$ cat config.mk
export PLATFORM = ihp-sg13g2
export DESIGN_NAME = tdm_demultiplexer
export DESIGN_NICKNAME = d
export VERILOG_FILES = /design/src/rtl/tdm_pkg.sv /design/src/rtl/tdm_slot_counter.sv /design/src/rtl/tdm_demultiplexer.sv
export SDC_FILE = /design/constraint.sdc
export NUM_CORES = 1
export LEC_CHECK = 0
export ABC_CLOCK_PERIOD_IN_PS = 1300
export BUFFER_PORTS_ARGS = -buffer_cell sg13g2_buf_2
export CORE_AREA = 25 25 88 91
export CTS_CLUSTER_SIZE = 4
export DETAILED_ROUTE_END_ITERATION = 7
export DIE_AREA = 0 0 113 116
export PLACE_DENSITY = 0.54
export SYNTH_ARGS = -nofsm -noshare
export SYNTH_HDL_FRONTEND = slang
export SYNTH_SLANG_ARGS = --single-unit
$ cat constraint.sdc
create_clock -name clk -period 1.3 [get_ports clk]
set_input_delay 0.39 -clock clk [delete_from_list [all_inputs] [get_ports clk]]
set_output_delay 0.39 -clock clk [all_outputs]
set_load 0.005 [all_outputs]
$ cat src/rtl/tdm_pkg.sv
// Shared definitions for the TDM receive path: FSM state codes and the
// slot-counter width helper.
package tdm_pkg;

  localparam logic HUNT = 1'b0;
  localparam logic RUN  = 1'b1;

  // A one-bit counter is still needed when CHANNELS is 2 or less.
  function automatic int clog2_min1(input int n);
    return (n <= 2) ? 1 : $clog2(n);
  endfunction

endpackage

$ cat src/rtl/tdm_slot_counter.sv
// Modulo-CHANNELS slot counter with increment, resync load-to-1 and clear.
module tdm_slot_counter
  import tdm_pkg::*;
#(
  parameter int CHANNELS = 4,
  parameter int SW       = clog2_min1(CHANNELS)
) (
  input  logic          clk,
  input  logic          rst_n,
  input  logic          inc,
  input  logic          load1,
  input  logic          clr,
  output logic [SW-1:0] count,
  output logic          last
);

  logic [SW-1:0] count_reg;
  logic [SW-1:0] count_next;

  assign last = (count_reg == SW'(CHANNELS - 1));

  // clr beats load1, which beats inc; wrap is explicit so non-power-of-2 works.
  always_comb begin
    count_next = count_reg;
    if (clr) begin
      count_next = '0;
    end else if (load1) begin
      count_next = SW'(1);
    end else if (inc) begin
      count_next = last ? '0 : count_reg + SW'(1);
    end
  end

  always_ff @(posedge clk or negedge rst_n) begin
    if (!rst_n) begin
      count_reg <= '0;
    end else begin
      count_reg <= count_next;
    end
  end

  assign count = count_reg;

endmodule

$ cat src/rtl/tdm_demultiplexer.sv
// TDM link receiver: locks on frame_sync, collects CHANNELS slots into shadow
// registers and publishes each complete frame with a one-cycle valid pulse.
module tdm_demultiplexer
  import tdm_pkg::*;
#(
  parameter int WIDTH    = 1,
  parameter int CHANNELS = 4
) (
  input  logic                        clk,
  input  logic                        rst_n,
  input  logic [WIDTH-1:0]            din,
  input  logic                        din_valid,
  input  logic                        frame_sync,
  output logic [CHANNELS*WIDTH-1:0]   dout,
  output logic                        dout_valid,
  output logic [$clog2(CHANNELS)-1:0] slot_idx,
  output logic                        locked,
  output logic                        sync_err
);

  localparam int SW = clog2_min1(CHANNELS);
  localparam int SHW = (CHANNELS - 1) * WIDTH;

  logic                      state_reg;
  logic                      state_next;
  logic [SW-1:0]             slot;
  logic                      slot_last;
  logic                      hunt_sync;
  logic                      misalign;
  logic                      slot_inc;
  logic                      slot_load1;
  logic                      slot_clr;
  logic                      frame_done;
  logic [SHW-1:0]            shadow_flat;
  logic [CHANNELS*WIDTH-1:0] dout_reg;
  logic                      dout_valid_reg;
  logic                      sync_err_reg;

  // State register
  always_ff @(posedge clk or negedge rst_n) begin
    if (!rst_n) begin
      state_reg <= HUNT;
    end else begin
      state_reg <= state_next;
    end
  end

  // Next state: once locked, only reset returns to HUNT.
  always_comb begin
    state_next = state_reg;
    case (state_reg)
      HUNT:    if (din_valid && frame_sync) state_next = RUN;
      RUN:     state_next = RUN;
      default: state_next = HUNT;
    endcase
  end

  // Outputs and datapath controls
  always_comb begin
    locked     = 1'b0;
    hunt_sync  = 1'b0;
    misalign   = 1'b0;
    slot_inc   = 1'b0;
    slot_load1 = 1'b0;
    slot_clr   = 1'b0;
    frame_done = 1'b0;
    case (state_reg)
      HUNT: begin
        hunt_sync  = din_valid && frame_sync;
        slot_load1 = hunt_sync;
        slot_clr   = !hunt_sync;
      end
      RUN: begin
        locked     = 1'b1;
        misalign   = din_valid && frame_sync && (slot != '0);
        slot_load1 = misalign;
        slot_inc   = din_valid && !misalign;
        frame_done = slot_inc && slot_last;
      end
      default: ;
    endcase
  end

  tdm_slot_counter #(
    .CHANNELS (CHANNELS),
    .SW       (SW)
  ) u_slot_counter (
    .clk   (clk),
    .rst_n (rst_n),
    .inc   (slot_inc),
    .load1 (slot_load1),
    .clr   (slot_clr),
    .count (slot),
    .last  (slot_last)
  );

  // The last slot never needs a shadow: it goes straight into dout with the
  // other CHANNELS-1 held samples.
  generate
    for (genvar gi = 0; gi < CHANNELS - 1; gi++) begin : g_shadow
      logic [WIDTH-1:0] sh_reg;
      logic             sh_wr;

      assign sh_wr = ((gi == 0) && slot_load1) || (slot_inc && (slot == SW'(gi)));

      always_ff @(posedge clk or negedge rst_n) begin
        if (!rst_n) begin
          sh_reg <= '0;
        end else if (sh_wr) begin
          sh_reg <= din;
        end
      end

      assign shadow_flat[gi*WIDTH +: WIDTH] = sh_reg;
    end
  endgenerate

  always_ff @(posedge clk or negedge rst_n) begin
    if (!rst_n) begin
      dout_reg       <= '0;
      dout_valid_reg <= 1'b0;
      sync_err_reg   <= 1'b0;
    end else begin
      dout_valid_reg <= frame_done;
      sync_err_reg   <= misalign;
      if (frame_done) begin
        dout_reg <= {din, shadow_flat};
      end
    end
  end

  assign dout       = dout_reg;
  assign dout_valid = dout_valid_reg;
  assign sync_err   = sync_err_reg;
  assign slot_idx   = slot;

endmodule
$ cat ihp-sg13g2_excerpts/config.mk
# From ihp-sg13g2/config.mk (excerpt)
# The design's config.mk overrides what is set with ?=.
export DONT_USE_CELLS += \
sg13g2_lgcp_1 \
sg13g2_sighold \
sg13g2_slgcp_1 \
sg13g2_dfrbp_2
export IO_PLACER_V ?= Metal2
export IO_PLACER_H ?= Metal3
export CORE_MARGIN ?= 17.5
export PLACE_DENSITY ?= 0.65
export MIN_ROUTING_LAYER    ?= Metal2
export MAX_ROUTING_LAYER    ?= Metal5
$ cat ihp-sg13g2_excerpts/tech.lef
# From ihp-sg13g2/lef/sg13g2_tech.lef (excerpt)
LAYER Metal1
  TYPE ROUTING ;
  DIRECTION HORIZONTAL ;
  PITCH 0.42 ;
  WIDTH 0.16 ;
END Metal1
LAYER Metal2
  TYPE ROUTING ;
  DIRECTION VERTICAL ;
  PITCH 0.48 ;
  WIDTH 0.20 ;
END Metal2
LAYER Metal3
  TYPE ROUTING ;
  DIRECTION HORIZONTAL ;
  PITCH 0.42 ;
  WIDTH 0.20 ;
END Metal3
LAYER Metal4
  TYPE ROUTING ;
  DIRECTION VERTICAL ;
  PITCH 0.48 ;
  WIDTH 0.20 ;
END Metal4
LAYER Metal5
  TYPE ROUTING ;
  DIRECTION HORIZONTAL ;
  PITCH 0.42 ;
  WIDTH 0.20 ;
END Metal5
# From ihp-sg13g2/lef/sg13g2_stdcell.lef (excerpt)
SITE CoreSite
  CLASS CORE ;
  SIZE 0.48 BY 3.78 ;
END CoreSite
$ cat ihp-sg13g2_excerpts/setRC.tcl
# From ihp-sg13g2/setRC.tcl (excerpt)
# Resistance in kohm and capacitance in pF, per um of wire. Final timing uses extracted values instead.
set_layer_rc -layer Metal2 -resistance 2.53519E-03 -capacitance 1.69121E-04
set_layer_rc -layer Metal3 -resistance 1.54329E-03 -capacitance 1.82832E-04
set_layer_rc -layer Metal4 -resistance 6.31424E-04 -capacitance 1.66454E-04
set_layer_rc -layer Metal5 -resistance 6.84051E-04 -capacitance 8.57431E-05
set_wire_rc -signal -resistance 2.07259E-03 -capacitance 1.73072E-04
set_wire_rc -clock -resistance 2.48603E-03 -capacitance 1.44812E-04
$ cat ihp-sg13g2_excerpts/cells.lib
/* Parts of the Liberty data used for synthesis and timing (excerpt, values as in the source). It
   holds, for a selection of cell families, the type with the most total area after synthesis (run
   1). It also covers part of the worst setup path after layout (run 1). Delay tables are given for
   some arcs of that path, cut to the rows and columns near its slews and loads. Where several
   tables fit an arc's edges, the slowest sets its delay; tables that set no delay on this path are
   left out. Everything else is left out. */
/* ihp-sg13g2/lib/sg13g2_stdcell_typ_1p20V_25C.lib */
library (sg13g2_stdcell_typ_1p20V_25C) {
  delay_model : table_lookup;
  capacitive_load_unit (1,pf);
  leakage_power_unit : "1pW";
  time_unit : "1ns";
  voltage_unit : "1V";
  nom_temperature : 25;
  nom_voltage : 1.2;
  operating_conditions (sg13g2_stdcell_typ_1p20V_25C) {
    process : 1;
    temperature : 25;
    voltage : 1.2;
  }
  lu_table_template (TIMING_DELAY_7x7ds1) {
    variable_1 : input_net_transition;
    variable_2 : total_output_net_capacitance;
  }
  cell (sg13g2_buf_2) {
    area : 9.072;
    pin (X) {
      direction : "output";
      function : "A";
      timing () {
        related_pin : "A";
        timing_sense : positive_unate;
        timing_type : combinational;
        cell_rise (TIMING_DELAY_7x7ds1) {
          index_1 ("0.0186, 0.0966");
          index_2 ("0.001, 0.0468");
          values ( \
            "0.0560683, 0.126202", \
            "0.0935084, 0.164723" \
          );
        }
      }
    }
    pin (A) {
      direction : "input";
      capacitance : 0.00261926;
    }
  }
  cell (sg13g2_dfrbpq_1) {
    area : 48.9888;
    cell_leakage_power : 510.516;
    pin (Q) {
      direction : "output";
      function : "IQ";
    }
    pin (CLK) {
      direction : "input";
      capacitance : 0.00276968;
    }
    pin (D) {
      direction : "input";
      capacitance : 0.00141962;
    }
    pin (RESET_B) {
      direction : "input";
      capacitance : 0.00508666;
    }
    ff (IQ,IQN) {
      clear : "RESET_B'";
      clocked_on : "CLK";
      next_state : "D";
    }
  }
  cell (sg13g2_inv_1) {
    area : 5.4432;
    cell_leakage_power : 63.0032;
    pin (Y) {
      direction : "output";
      function : "!(A)";
    }
    pin (A) {
      direction : "input";
      capacitance : 0.00286745;
    }
  }
  cell (sg13g2_mux2_1) {
    area : 18.144;
    cell_leakage_power : 246.339;
    pin (X) {
      direction : "output";
      function : "(!S*A0)+(S*A1)";
      timing () {
        related_pin : "S";
        timing_sense : negative_unate;
        timing_type : combinational;
        when : "(A0 * !A1)";
        cell_fall (TIMING_DELAY_7x7ds1) {
          index_1 ("0.174, 0.3294");
          index_2 ("0.001, 0.0234");
          values ( \
            "0.193266, 0.259153", \
            "0.223782, 0.289763" \
          );
        }
      }
    }
    pin (A0) {
      direction : "input";
      capacitance : 0.00278055;
    }
    pin (A1) {
      direction : "input";
      capacitance : 0.00288461;
    }
    pin (S) {
      direction : "input";
      capacitance : 0.00505031;
    }
  }
  cell (sg13g2_nand2_1) {
    area : 7.2576;
    cell_leakage_power : 81.2456;
    pin (Y) {
      direction : "output";
      function : "!(A*B)";
    }
    pin (A) {
      direction : "input";
      capacitance : 0.00288593;
    }
    pin (B) {
      direction : "input";
      capacitance : 0.00297812;
    }
  }
  cell (sg13g2_nand2_2) {
    area : 10.8864;
    pin (Y) {
      direction : "output";
      function : "!(A*B)";
      timing () {
        related_pin : "B";
        timing_sense : negative_unate;
        timing_type : combinational;
        cell_fall (TIMING_DELAY_7x7ds1) {
          index_1 ("0.0186, 0.0966");
          index_2 ("0.001, 0.0468, 0.078");
          values ( \
            "0.0335398, 0.133185, 0.199677", \
            "0.0573555, 0.170153, 0.237361" \
          );
        }
      }
    }
    pin (A) {
      direction : "input";
      capacitance : 0.00559162;
    }
    pin (B) {
      direction : "input";
      capacitance : 0.00571313;
    }
  }
  cell (sg13g2_nor3_2) {
    area : 16.3296;
    cell_leakage_power : 185.71;
    pin (Y) {
      direction : "output";
      function : "!(A+B+C)";
      timing () {
        related_pin : "B";
        timing_sense : negative_unate;
        timing_type : combinational;
        cell_rise (TIMING_DELAY_7x7ds1) {
          index_1 ("0.0186, 0.0966");
          index_2 ("0.001, 0.0468");
          values ( \
            "0.0646975, 0.269395", \
            "0.0892436, 0.298488" \
          );
        }
      }
    }
    pin (A) {
      direction : "input";
      capacitance : 0.00575969;
    }
    pin (B) {
      direction : "input";
      capacitance : 0.0057518;
    }
    pin (C) {
      direction : "input";
      capacitance : 0.00557185;
    }
  }
}
# Yosys cells after proc, flatten, opt, wreduce, memory -nomap -nowiden
# Cells that the tools add are included.
totals:
  reg_bits: 12
  word_cells: 38
  out_inout_bits: 9
  in_bits: 5
classes:
  mux: 12
  n_addsub: 1
  n_reduce_logical: 13
  bitwise_logic: 1
  eq_ne: 3
op_table:
  columns: ["cell", "n"]
  rows:
  - ["$mux 2", 4]
  - ["$logic_and 1x1->1", 7]
  - ["$mux 1", 6]
  - ["$eq 2x2->1 const B", 2]
  - ["$pmux 1 s2", 2]
  - ["$reduce_bool 3->1", 1]
  - ["$add 2x1->2 const B", 1]
  - ["$eq 2x1->1 const B", 1]
  - ["$logic_not 1->1", 2]
  - ["$logic_not 2->1", 1]
  - ["$reduce_bool 2->1", 1]
  - ["$logic_or 1x1->1", 1]
  - ["$not 1->1", 1]

# Depth between registers and ports, before layout
# Gate-level depths: netlist (run 1).
depth:
  word_depth: 8
  depth_mapped: 3
  depth_no_buf: 3

# By module
# Synthesis (run 1) repeated with hierarchy kept, for this count alone.
hier_totals:
  hier_cells: 44
  hier_area_um2: 948.9
by_module_without_submodules:
  columns: ["mod", "area_each_um2", "cells_each", "instances"]
  rows:
  - ["tdm_demultiplexer", 771.1, 35, 1]
  - ["tdm_slot_counter", 177.8, 9, 1]

# Least setup slack after synthesis (run 1)
# Ideal clock, no wire load.
synth_path:
  path_kind: "input to register"
  startpoint: "input port din_valid"
  endpoint: "register dout_reg[0] (netlist: dout[0])"
  slack_ps: 363
  setup_ps: 122
  arrival_time_ps: 815
  t_required_ps: 1178
  stages: 3
  path_cell_list: "nand2_2 nor3_2 mux2_1"
synth_between:
  elab_chain_len: 6
synth_lines:
  columns: ["item", "line", "rtl"]
  rows:
  - ["from (decl)", "tdm_demultiplexer.sv:12", "input logic din_valid,"]
  - ["$logic_and 1x1->1 (2 in a row)", "tdm_demultiplexer.sv:75", "misalign = din_valid && frame_sync && (slot != '0);"]
  - ["$logic_not 1->1", "tdm_demultiplexer.sv:77", "slot_inc = din_valid && !misalign;"]
  - ["$logic_and 1x1->1 *", "tdm_demultiplexer.sv:77", null]
  - ["$logic_and 1x1->1 *", "tdm_demultiplexer.sv:78", "frame_done = slot_inc && slot_last;"]
  - ["$mux 1 *", "tdm_demultiplexer.sv:67", "case (state_reg)"]
  - ["named net frame_done", "tdm_demultiplexer.sv:33", "logic frame_done;"]
  - ["to (signal assigned)", "tdm_demultiplexer.sv:127", "dout_reg <= {din, shadow_flat};"]
  - ["to (decl)", "tdm_demultiplexer.sv:35", "logic [CHANNELS*WIDTH-1:0] dout_reg;"]
# Mark *: on every way through the listed nets, which the timed path passes. The rest lies on a longest branch.
# A chain may end at the register's enable or synchronous reset.

# Final worst setup path (run 1)
layout_path:
  startpoint: "input port din_valid"
  endpoint: "register dout_reg[3] (netlist: dout[3])"
# Same word-level chain as after synthesis.

# The excerpt's cells in the synthesized netlist (run 1)
synth_cells_by_type:
  columns: ["cell_type", "n", "total_area_um2"]
  rows:
  - ["dfrbpq_1", 12, 587.9]
  - ["mux2_1", 7, 127.0]
  - ["nand2_1", 3, 21.8]
  - ["inv_1", 3, 16.3]
  - ["nor3_2", 1, 16.3]
  - ["nand2_2", 1, 10.9]
  - ["types not in the excerpt (11)", 12, 130.6]
  - ["all cells", 39, 910.8]

# Cell delays on the worst setup path of the routed design (run 1)
# Extracted parasitics: loads include the wires, and delays are computed at the effective capacitance, not at the whole load.
layout_path_start:
  path_kind: "input to register"
  port_arrival_ns: 0.3900
layout_path_arcs:
  columns: ["cell_type", "pins", "edges", "wire_delay_in_ns", "in_slew_ns", "load_pF", "cell_delay_ns"]
  rows:
  - ["buf_2", "A to X", "rise to rise", 0.0000, 0.0001, 0.0322, 0.0944]
  - ["nand2_2", "B to Y", "rise to fall", 0.0005, 0.0741, 0.0176, 0.0899]
  - ["nor3_2", "B to Y", "fall to rise", 0.0001, 0.0757, 0.0294, 0.2112]
  - ["mux2_1", "S to X", "rise to fall", 0.0007, 0.2136, 0.0023, 0.2049]
layout_capture:
  arrival_time_ns: 0.9917
  t_required_ns: 1.3528
  slack_ns: 0.3611

==> results of run 1 <==
## cell type report
class	instances	area, um2	share of cell area, %
Clock buffer	3	27.22	2.560
Sequential cell	12	587.9	55.29
Multi-Input combinational cell	24	306.6	28.84
Timing Repair Buffer	14	125.2	11.77
Inverter	3	16.33	1.536
## where the power goes
group / internal (uW) / total [uW] / switching [uW]
Clock: 46.1 / 112 / 65.8
Sequential: 649 / 695 / 46.4
Combinational: 115 / 172 / 57.6
## metrics by stage
| stage | utilization [%] | area (um2) | setup WS, ps | hold slack, ps | total power (uW) |
|---|---|---|---|---|---|
| final | 26.52 | 1063 | 361.1 | 323.7 | 979.6 |
| after global routing | 26.52 | 1063 | 331.0 | 346.5 | 1037 |
| after CTS | 26.52 | 1063 | 359.0 | 327.1 | 993.7 |
| after detailed placement | 25.84 | 1036 | 188.3 | 308.5 | 885.0 |
| after global placement | 25.84 | 1036 | 197.6 | 309.9 | 886.3 |
| after floorplan | - | 910.8 | 363.2 | 298.8 | 788.5 |
## critical path, cell delays in order
cell and delay (ps):
buf_2 90, nand2_2 90, nor3_2 210, mux2_1 200
## routing by layer
layer   GRT usage [%]  routed length (um)  part of all wire [%]
Metal5              0                   0                     0
Metal4              0                   0                     0
Metal3          3.443                 822                    58
Metal2          3.129                 605                    42
## worst max-delay path by stage
stage / start / end / slack, ps / cells after the start
6_report: din_valid / dout[3] / 360 / 4
5_1_grt: u_slot_counter.count[0] / slot_idx[0] / 330 / 1
4_1_cts: din_valid / dout[3] / 360 / 4
3_5_place_dp: din_valid / dout[3] / 190 / 4
3_3_place_gp: din_valid / dout[3] / 200 / 4
2_1_floorplan: din_valid / dout[0] / 360 / 3
## layout by cell type, fill, tap and decap left out
cell type	instances
a21o_1	1
a21oi_1	1
a22oi_1	1
and4_1	1
buf_1	1
buf_2	16
dfrbpq_1	12
inv_1	3
mux2_1	7
nand2_1	3
nand2_2	1
nand2b_1	2
nand3b_1	1
nor3_1	1
nor3_2	1
nor4_1	1
o21ai_1	1
or2_1	1
xor2_1	1
## kinds of logic after synthesis
kind of cell | synth area share [%]
AND/OR/NAND/NOR | 13.55
multiplexers | 13.94
flip-flops | 64.54
buffers and inverters | 1.793
AO/OA/AOI/OAI | 4.578
XOR/XNOR | 1.594
==> qor.csv, run 1 <==
stage;metric;value;unit
worst_setup_path;worst r2r src;state_reg;
die;core area;4010;um2
logic_synthesis;Mapped Nets;44;
logic_synthesis;Synth cell types;17;
logic_synthesis;post-synthesis sequential area ratio;64.54;%
cells_and_area;ratio of cells with drive above 1 in the final layout;32.14;%
worst_setup_path;Arr. time, crit path;990;ps
clock_tree;TritonCTS clock tree;built;
cells_and_area;P&R area growth vs syn;16.73;%
worst_setup_path;Critical R2R Capture;dout[3];
cells_and_area;Layout Cells excl Fill;56;
logic_synthesis;synth cell count leaders;12 x dfrbpq_1, 7 x mux2_1, 3 x inv_1, 3 x nand2_1, 2 x nand2b_1;
cells_and_area;max reg flops;4;
worst_setup_path;Startpoint Class;input port;
worst_setup_path;Worst Path Required;1350;ps
placed_design;dpl hpwl;1194;um
route;DR WL/cell;25.48;um
sta;Tightest Pin Transition;213.6;ps
worst_setup_path;critical path class;input port to flop;
die;Die Area;13110;um2
sta;RSZ-0062 raised after global routing;no;
sta;Max Freq;1065;MHz
die;Top Ports;14;
sta;Setup TNS;0;ps
logic_synthesis;Synth area leaders;dfrbpq_1 65%, mux2_1 14%, nand2_1 2.4%, nand2b_1 2.0%, inv_1 1.8%;
cells_and_area;Filler cells;274;
flow_run;max_cap viols;0;
placed_design;RePlAce Congestion;0.5009;
grt;pin count of the biggest net entering global routing;8;
logic_synthesis;most numerous cell in the Yosys netlist;dfrbpq_1;
die;Well Taps;0;
sta;max-fanout violation count;0;
worst_setup_path;Register-to-Register Path Depth;3;
sta;Worst Clk Skew;2.729;ps
clock_tree;CTS Hold Bufs;0;
placed_design;Inst Count DP;53;
worst_setup_path;Crit Path Max Fanout;7;
sta;period utilization;72.23;%
route;DR vias;328;
placed_design;PortBufs;13;
logic_synthesis;area leader, netlist;dfrbpq_1;
sta;max-slew violation count;0;
min_path;Hold Path Cell Cnt;1;
power_and_ir_drop;Power Density;921.3;nW/um2
route;final WL;1427;um
logic_synthesis;Main synth FF type;dfrbpq_1;
sta;Period minus WS final;938.9;ps
logic_synthesis;syn_area_per_cell;23.35;um2
grt;initial antenna violation count;0;
route;Vias per Instance;5.857;
route;remaining routing DRC violations;0;
route;DR pass1 iterations;2;
grt;overall routing resource usage;1.659;%
logic_synthesis;#FFs+latches synth;12;
outcome;outcome;finished, final reports clean;
cells_and_area;NumNets Final;63;
sta;Fin. Hold Viols;0;
logic_synthesis;Synth top area share;64.54;%
power_and_ir_drop;Worst IR Drop VDD;2.472;mV
worst_setup_path;Worst R2R Setup Slack;430;ps
sta;final setup violation count;0;
clock_tree;Root Buffer Master;buf_2;
worst_setup_path;CP Capture Type;flop;
die;# rows;17;
min_path;worst min-delay path category;flop to flop;
die;Chip Width;113;um
clock_tree;H-tree depth;1;
sta;worst rel slew slack;91.48;%
clock_tree;Clock Latency Late Sink;160;ps
power_and_ir_drop;Pleak;0.1891;uW
clock_tree;Num CTS Buffers;3;
clock_tree;CTS clk-pin slew, worst paths;60;ps
min_path;Hold Path End;dout[0];
route;Initial DRC Count;13;
route;post-route ant nets;0;
logic_synthesis;Syn Inst Count;39;
grt;vias in the first global route;363;
clock_tree;Clock Tree Buf Depth;2;
logic_synthesis;Yosys Warn Count;1;
grt;first-pass GRT wire length;2289;um
min_path;Hold Startpoint;dout[0];
cells_and_area;# diodes;0;
clock_tree;Post-CTS Resized;0;
die;die height;116;um
grt;grt total ovfl;0;
clock_tree;clk sink count;12;
die;Initial Utilization;22.71;%
clock_tree;Post-CTS Setup Repair Bufs;0;
logic_synthesis;Post-Syn Area;910.8;um2
(Power assumes the default switching activity.)
==> run 2: changes to the inputs <==
- ABC_CLOCK_PERIOD_IN_PS: 1300 -> 800
- PLACE_DENSITY: 0.54 -> 0.55
- clock period: 1.3 -> 0.8 ns (I/O delays scaled with it)
==> qor.csv, run 2 (synthesis results as in run 1) <==
stage;metric;value;unit
cells_and_area;Layout Cells excl Fill;69;
die;Die Area;13110;um2
worst_setup_path;Register-to-Register Path Depth;4;
cells_and_area;max reg flops;4;
clock_tree;Clock Tree Buf Depth;2;
placed_design;Inst Count DP;62;
cells_and_area;ratio of cells with drive above 1 in the final layout;40.58;%
worst_setup_path;Worst R2R Setup Slack;8;ps
route;Vias per Instance;5.348;
worst_setup_path;CP Capture Type;flop;
sta;Tightest Pin Transition;171.5;ps
route;remaining routing DRC violations;0;
placed_design;PortBufs;13;
placed_design;dpl hpwl;1300;um
die;core area;4010;um2
power_and_ir_drop;Pleak;0.1799;uW
worst_setup_path;Critical R2R Capture;g_shadow[0].sh_reg;
sta;max-fanout violation count;0;
die;die height;116;um
route;DR pass1 iterations;2;
grt;grt total ovfl;0;
route;routed wl Metal3;921;um
min_path;worst min-delay path category;input port to flop;
cells_and_area;# diodes;0;
min_path;Hold Path End;dout[3];
die;Initial Utilization;22.71;%
grt;overall routing resource usage;1.840;%
cells_and_area;P&R area growth vs syn;37.65;%
flow_run;max_cap viols;0;
outcome;outcome;finished, final reports clean;
worst_setup_path;Arr. time, crit path;840;ps
clock_tree;TritonCTS clock tree;built;
clock_tree;H-tree depth;1;
die;Chip Width;113;um
cells_and_area;NumNets Final;76;
sta;hold_ws;290.5;ps
clock_tree;Num CTS Buffers;3;
min_path;Hold Startpoint;din;
die;Well Taps;0;
grt;initial antenna violation count;0;
route;DR vias;369;
cells_and_area;most frequent cells in the layout;17 x buf_2, 9 x dfrbpq_1, 8 x buf_1;
clock_tree;CTS clk-pin slew, worst paths;60;ps
route;final WL;1650;um
clock_tree;Root Buffer Master;buf_2;
grt;first-pass GRT wire length;2534;um
sta;Worst Clk Skew;0.4942;ps
power_and_ir_drop;Power Density;1352;nW/um2
route;DR WL/cell;23.91;um
route;DR WL Metal4;0;um
grt;vias in the first global route;427;
route;Metal2 WL;728;um
sta;period utilization;98.95;%
sta;max-slew violation count;0;
die;Top Ports;14;
worst_setup_path;critical path class;flop to flop;
sta;Period minus WS final;791.6;ps
sta;RSZ-0062 raised after global routing;yes;
min_path;Hold Path Cell Cnt;2;
placed_design;RePlAce Congestion;0.5088;
clock_tree;Clock Latency Late Sink;160;ps
worst_setup_path;Crit Path Max Fanout;4;
sta;final setup violation count;0;
worst_setup_path;Startpoint Class;flop;
clock_tree;clk sink count;12;
worst_setup_path;Worst Path Required;850;ps
sta;Max Freq;1263;MHz
route;post-route ant nets;0;
route;Initial DRC Count;19;
power_and_ir_drop;Worst IR Drop VDD;4.265;mV
die;# rows;17;
sta;Fin. Hold Viols;0;
sta;worst rel slew slack;93.16;%
worst_setup_path;worst r2r src;u_slot_counter.count[1];
grt;pin count of the biggest net entering global routing;8;
cells_and_area;most common cell after layout, fill and taps aside;buf_2;
## run 2: cell count changes in the layout (fill, tap and decap cells not counted)
| cell | delta |
|---|---|
| nor3_1 | -1 |
| dfrbpq_1 | -3 |
| nor3_2 | +1 |
| buf_2 | +1 |
| buf_1 | +7 |
| dfrbpq_2 | +3 |
| buf_8 | +5 |
## run 2: stage by stage
step	total power [uW]	utilization [%]	setup WS [ps]	area, um2	TNS, ps
6_report	1695	31.27	8.376	1254	0
4_1_cts	1688	30.00	3.040	1203	0
2_1_floorplan	1281	-	13.17	910.8	0
3_3_place_gp	1464	27.87	-111.0	1118	-688.7
3_5_place_dp	1466	27.87	-110.9	1118	-684.6
5_1_grt	1790	31.27	-38.44	1254	-215.0
## run 2: worst max-delay path: stages (launching register included)
cell,delay [ps]
dfrbpq_2,210
buf_2,80
or2_1,110
o21ai_1,100
mux2_1,170
## run 2: what timing repair did
item                       4_1_cts  5_1_grt
gates resized for setup          7        3
pin swaps                        1        1
setup endpoints to repair        7       10
hold buffers                     0        0
setup buffers                    2        2
## run 2: routing by layer
layer	GRT usage (%)	up-vias	share of wire, %
Metal5	0	-	0
Metal4	0	0	0
Metal3	3.779	0	56
Metal2	3.516	162	44
Metal1	-	207	-
## run 2: layout make-up
cell class	count	area, um2
multi-input combinational	24	313.9
fill	267	2756
inverter	3	16.33
clock buffer	3	27.22
sequential	12	593.3
timing repair buffer	27	303.0
## run 2: power breakdown
group	internal, uW	switching [uW]	total [uW]
Clock	74.8	106	181
Combinational	259	122	381
Sequential	1060	70.9	1130
Total	1400	299	1690
## run 2: how the worst max path moves through the flow
stage	from	endpoint	cells after the start	slack, ps
finish	u_slot_counter.count[1]	g_shadow[0].sh_reg	4	8
detailed placement	din_valid	dout[1]	4	-110
CTS	u_slot_counter.count[0]	slot_idx[0]	2	3
floorplan	din_valid	dout[0]	3	10
global placement	din_valid	dout[0]	4	-110
global route	u_slot_counter.count[0]	dout[3]	4	-40
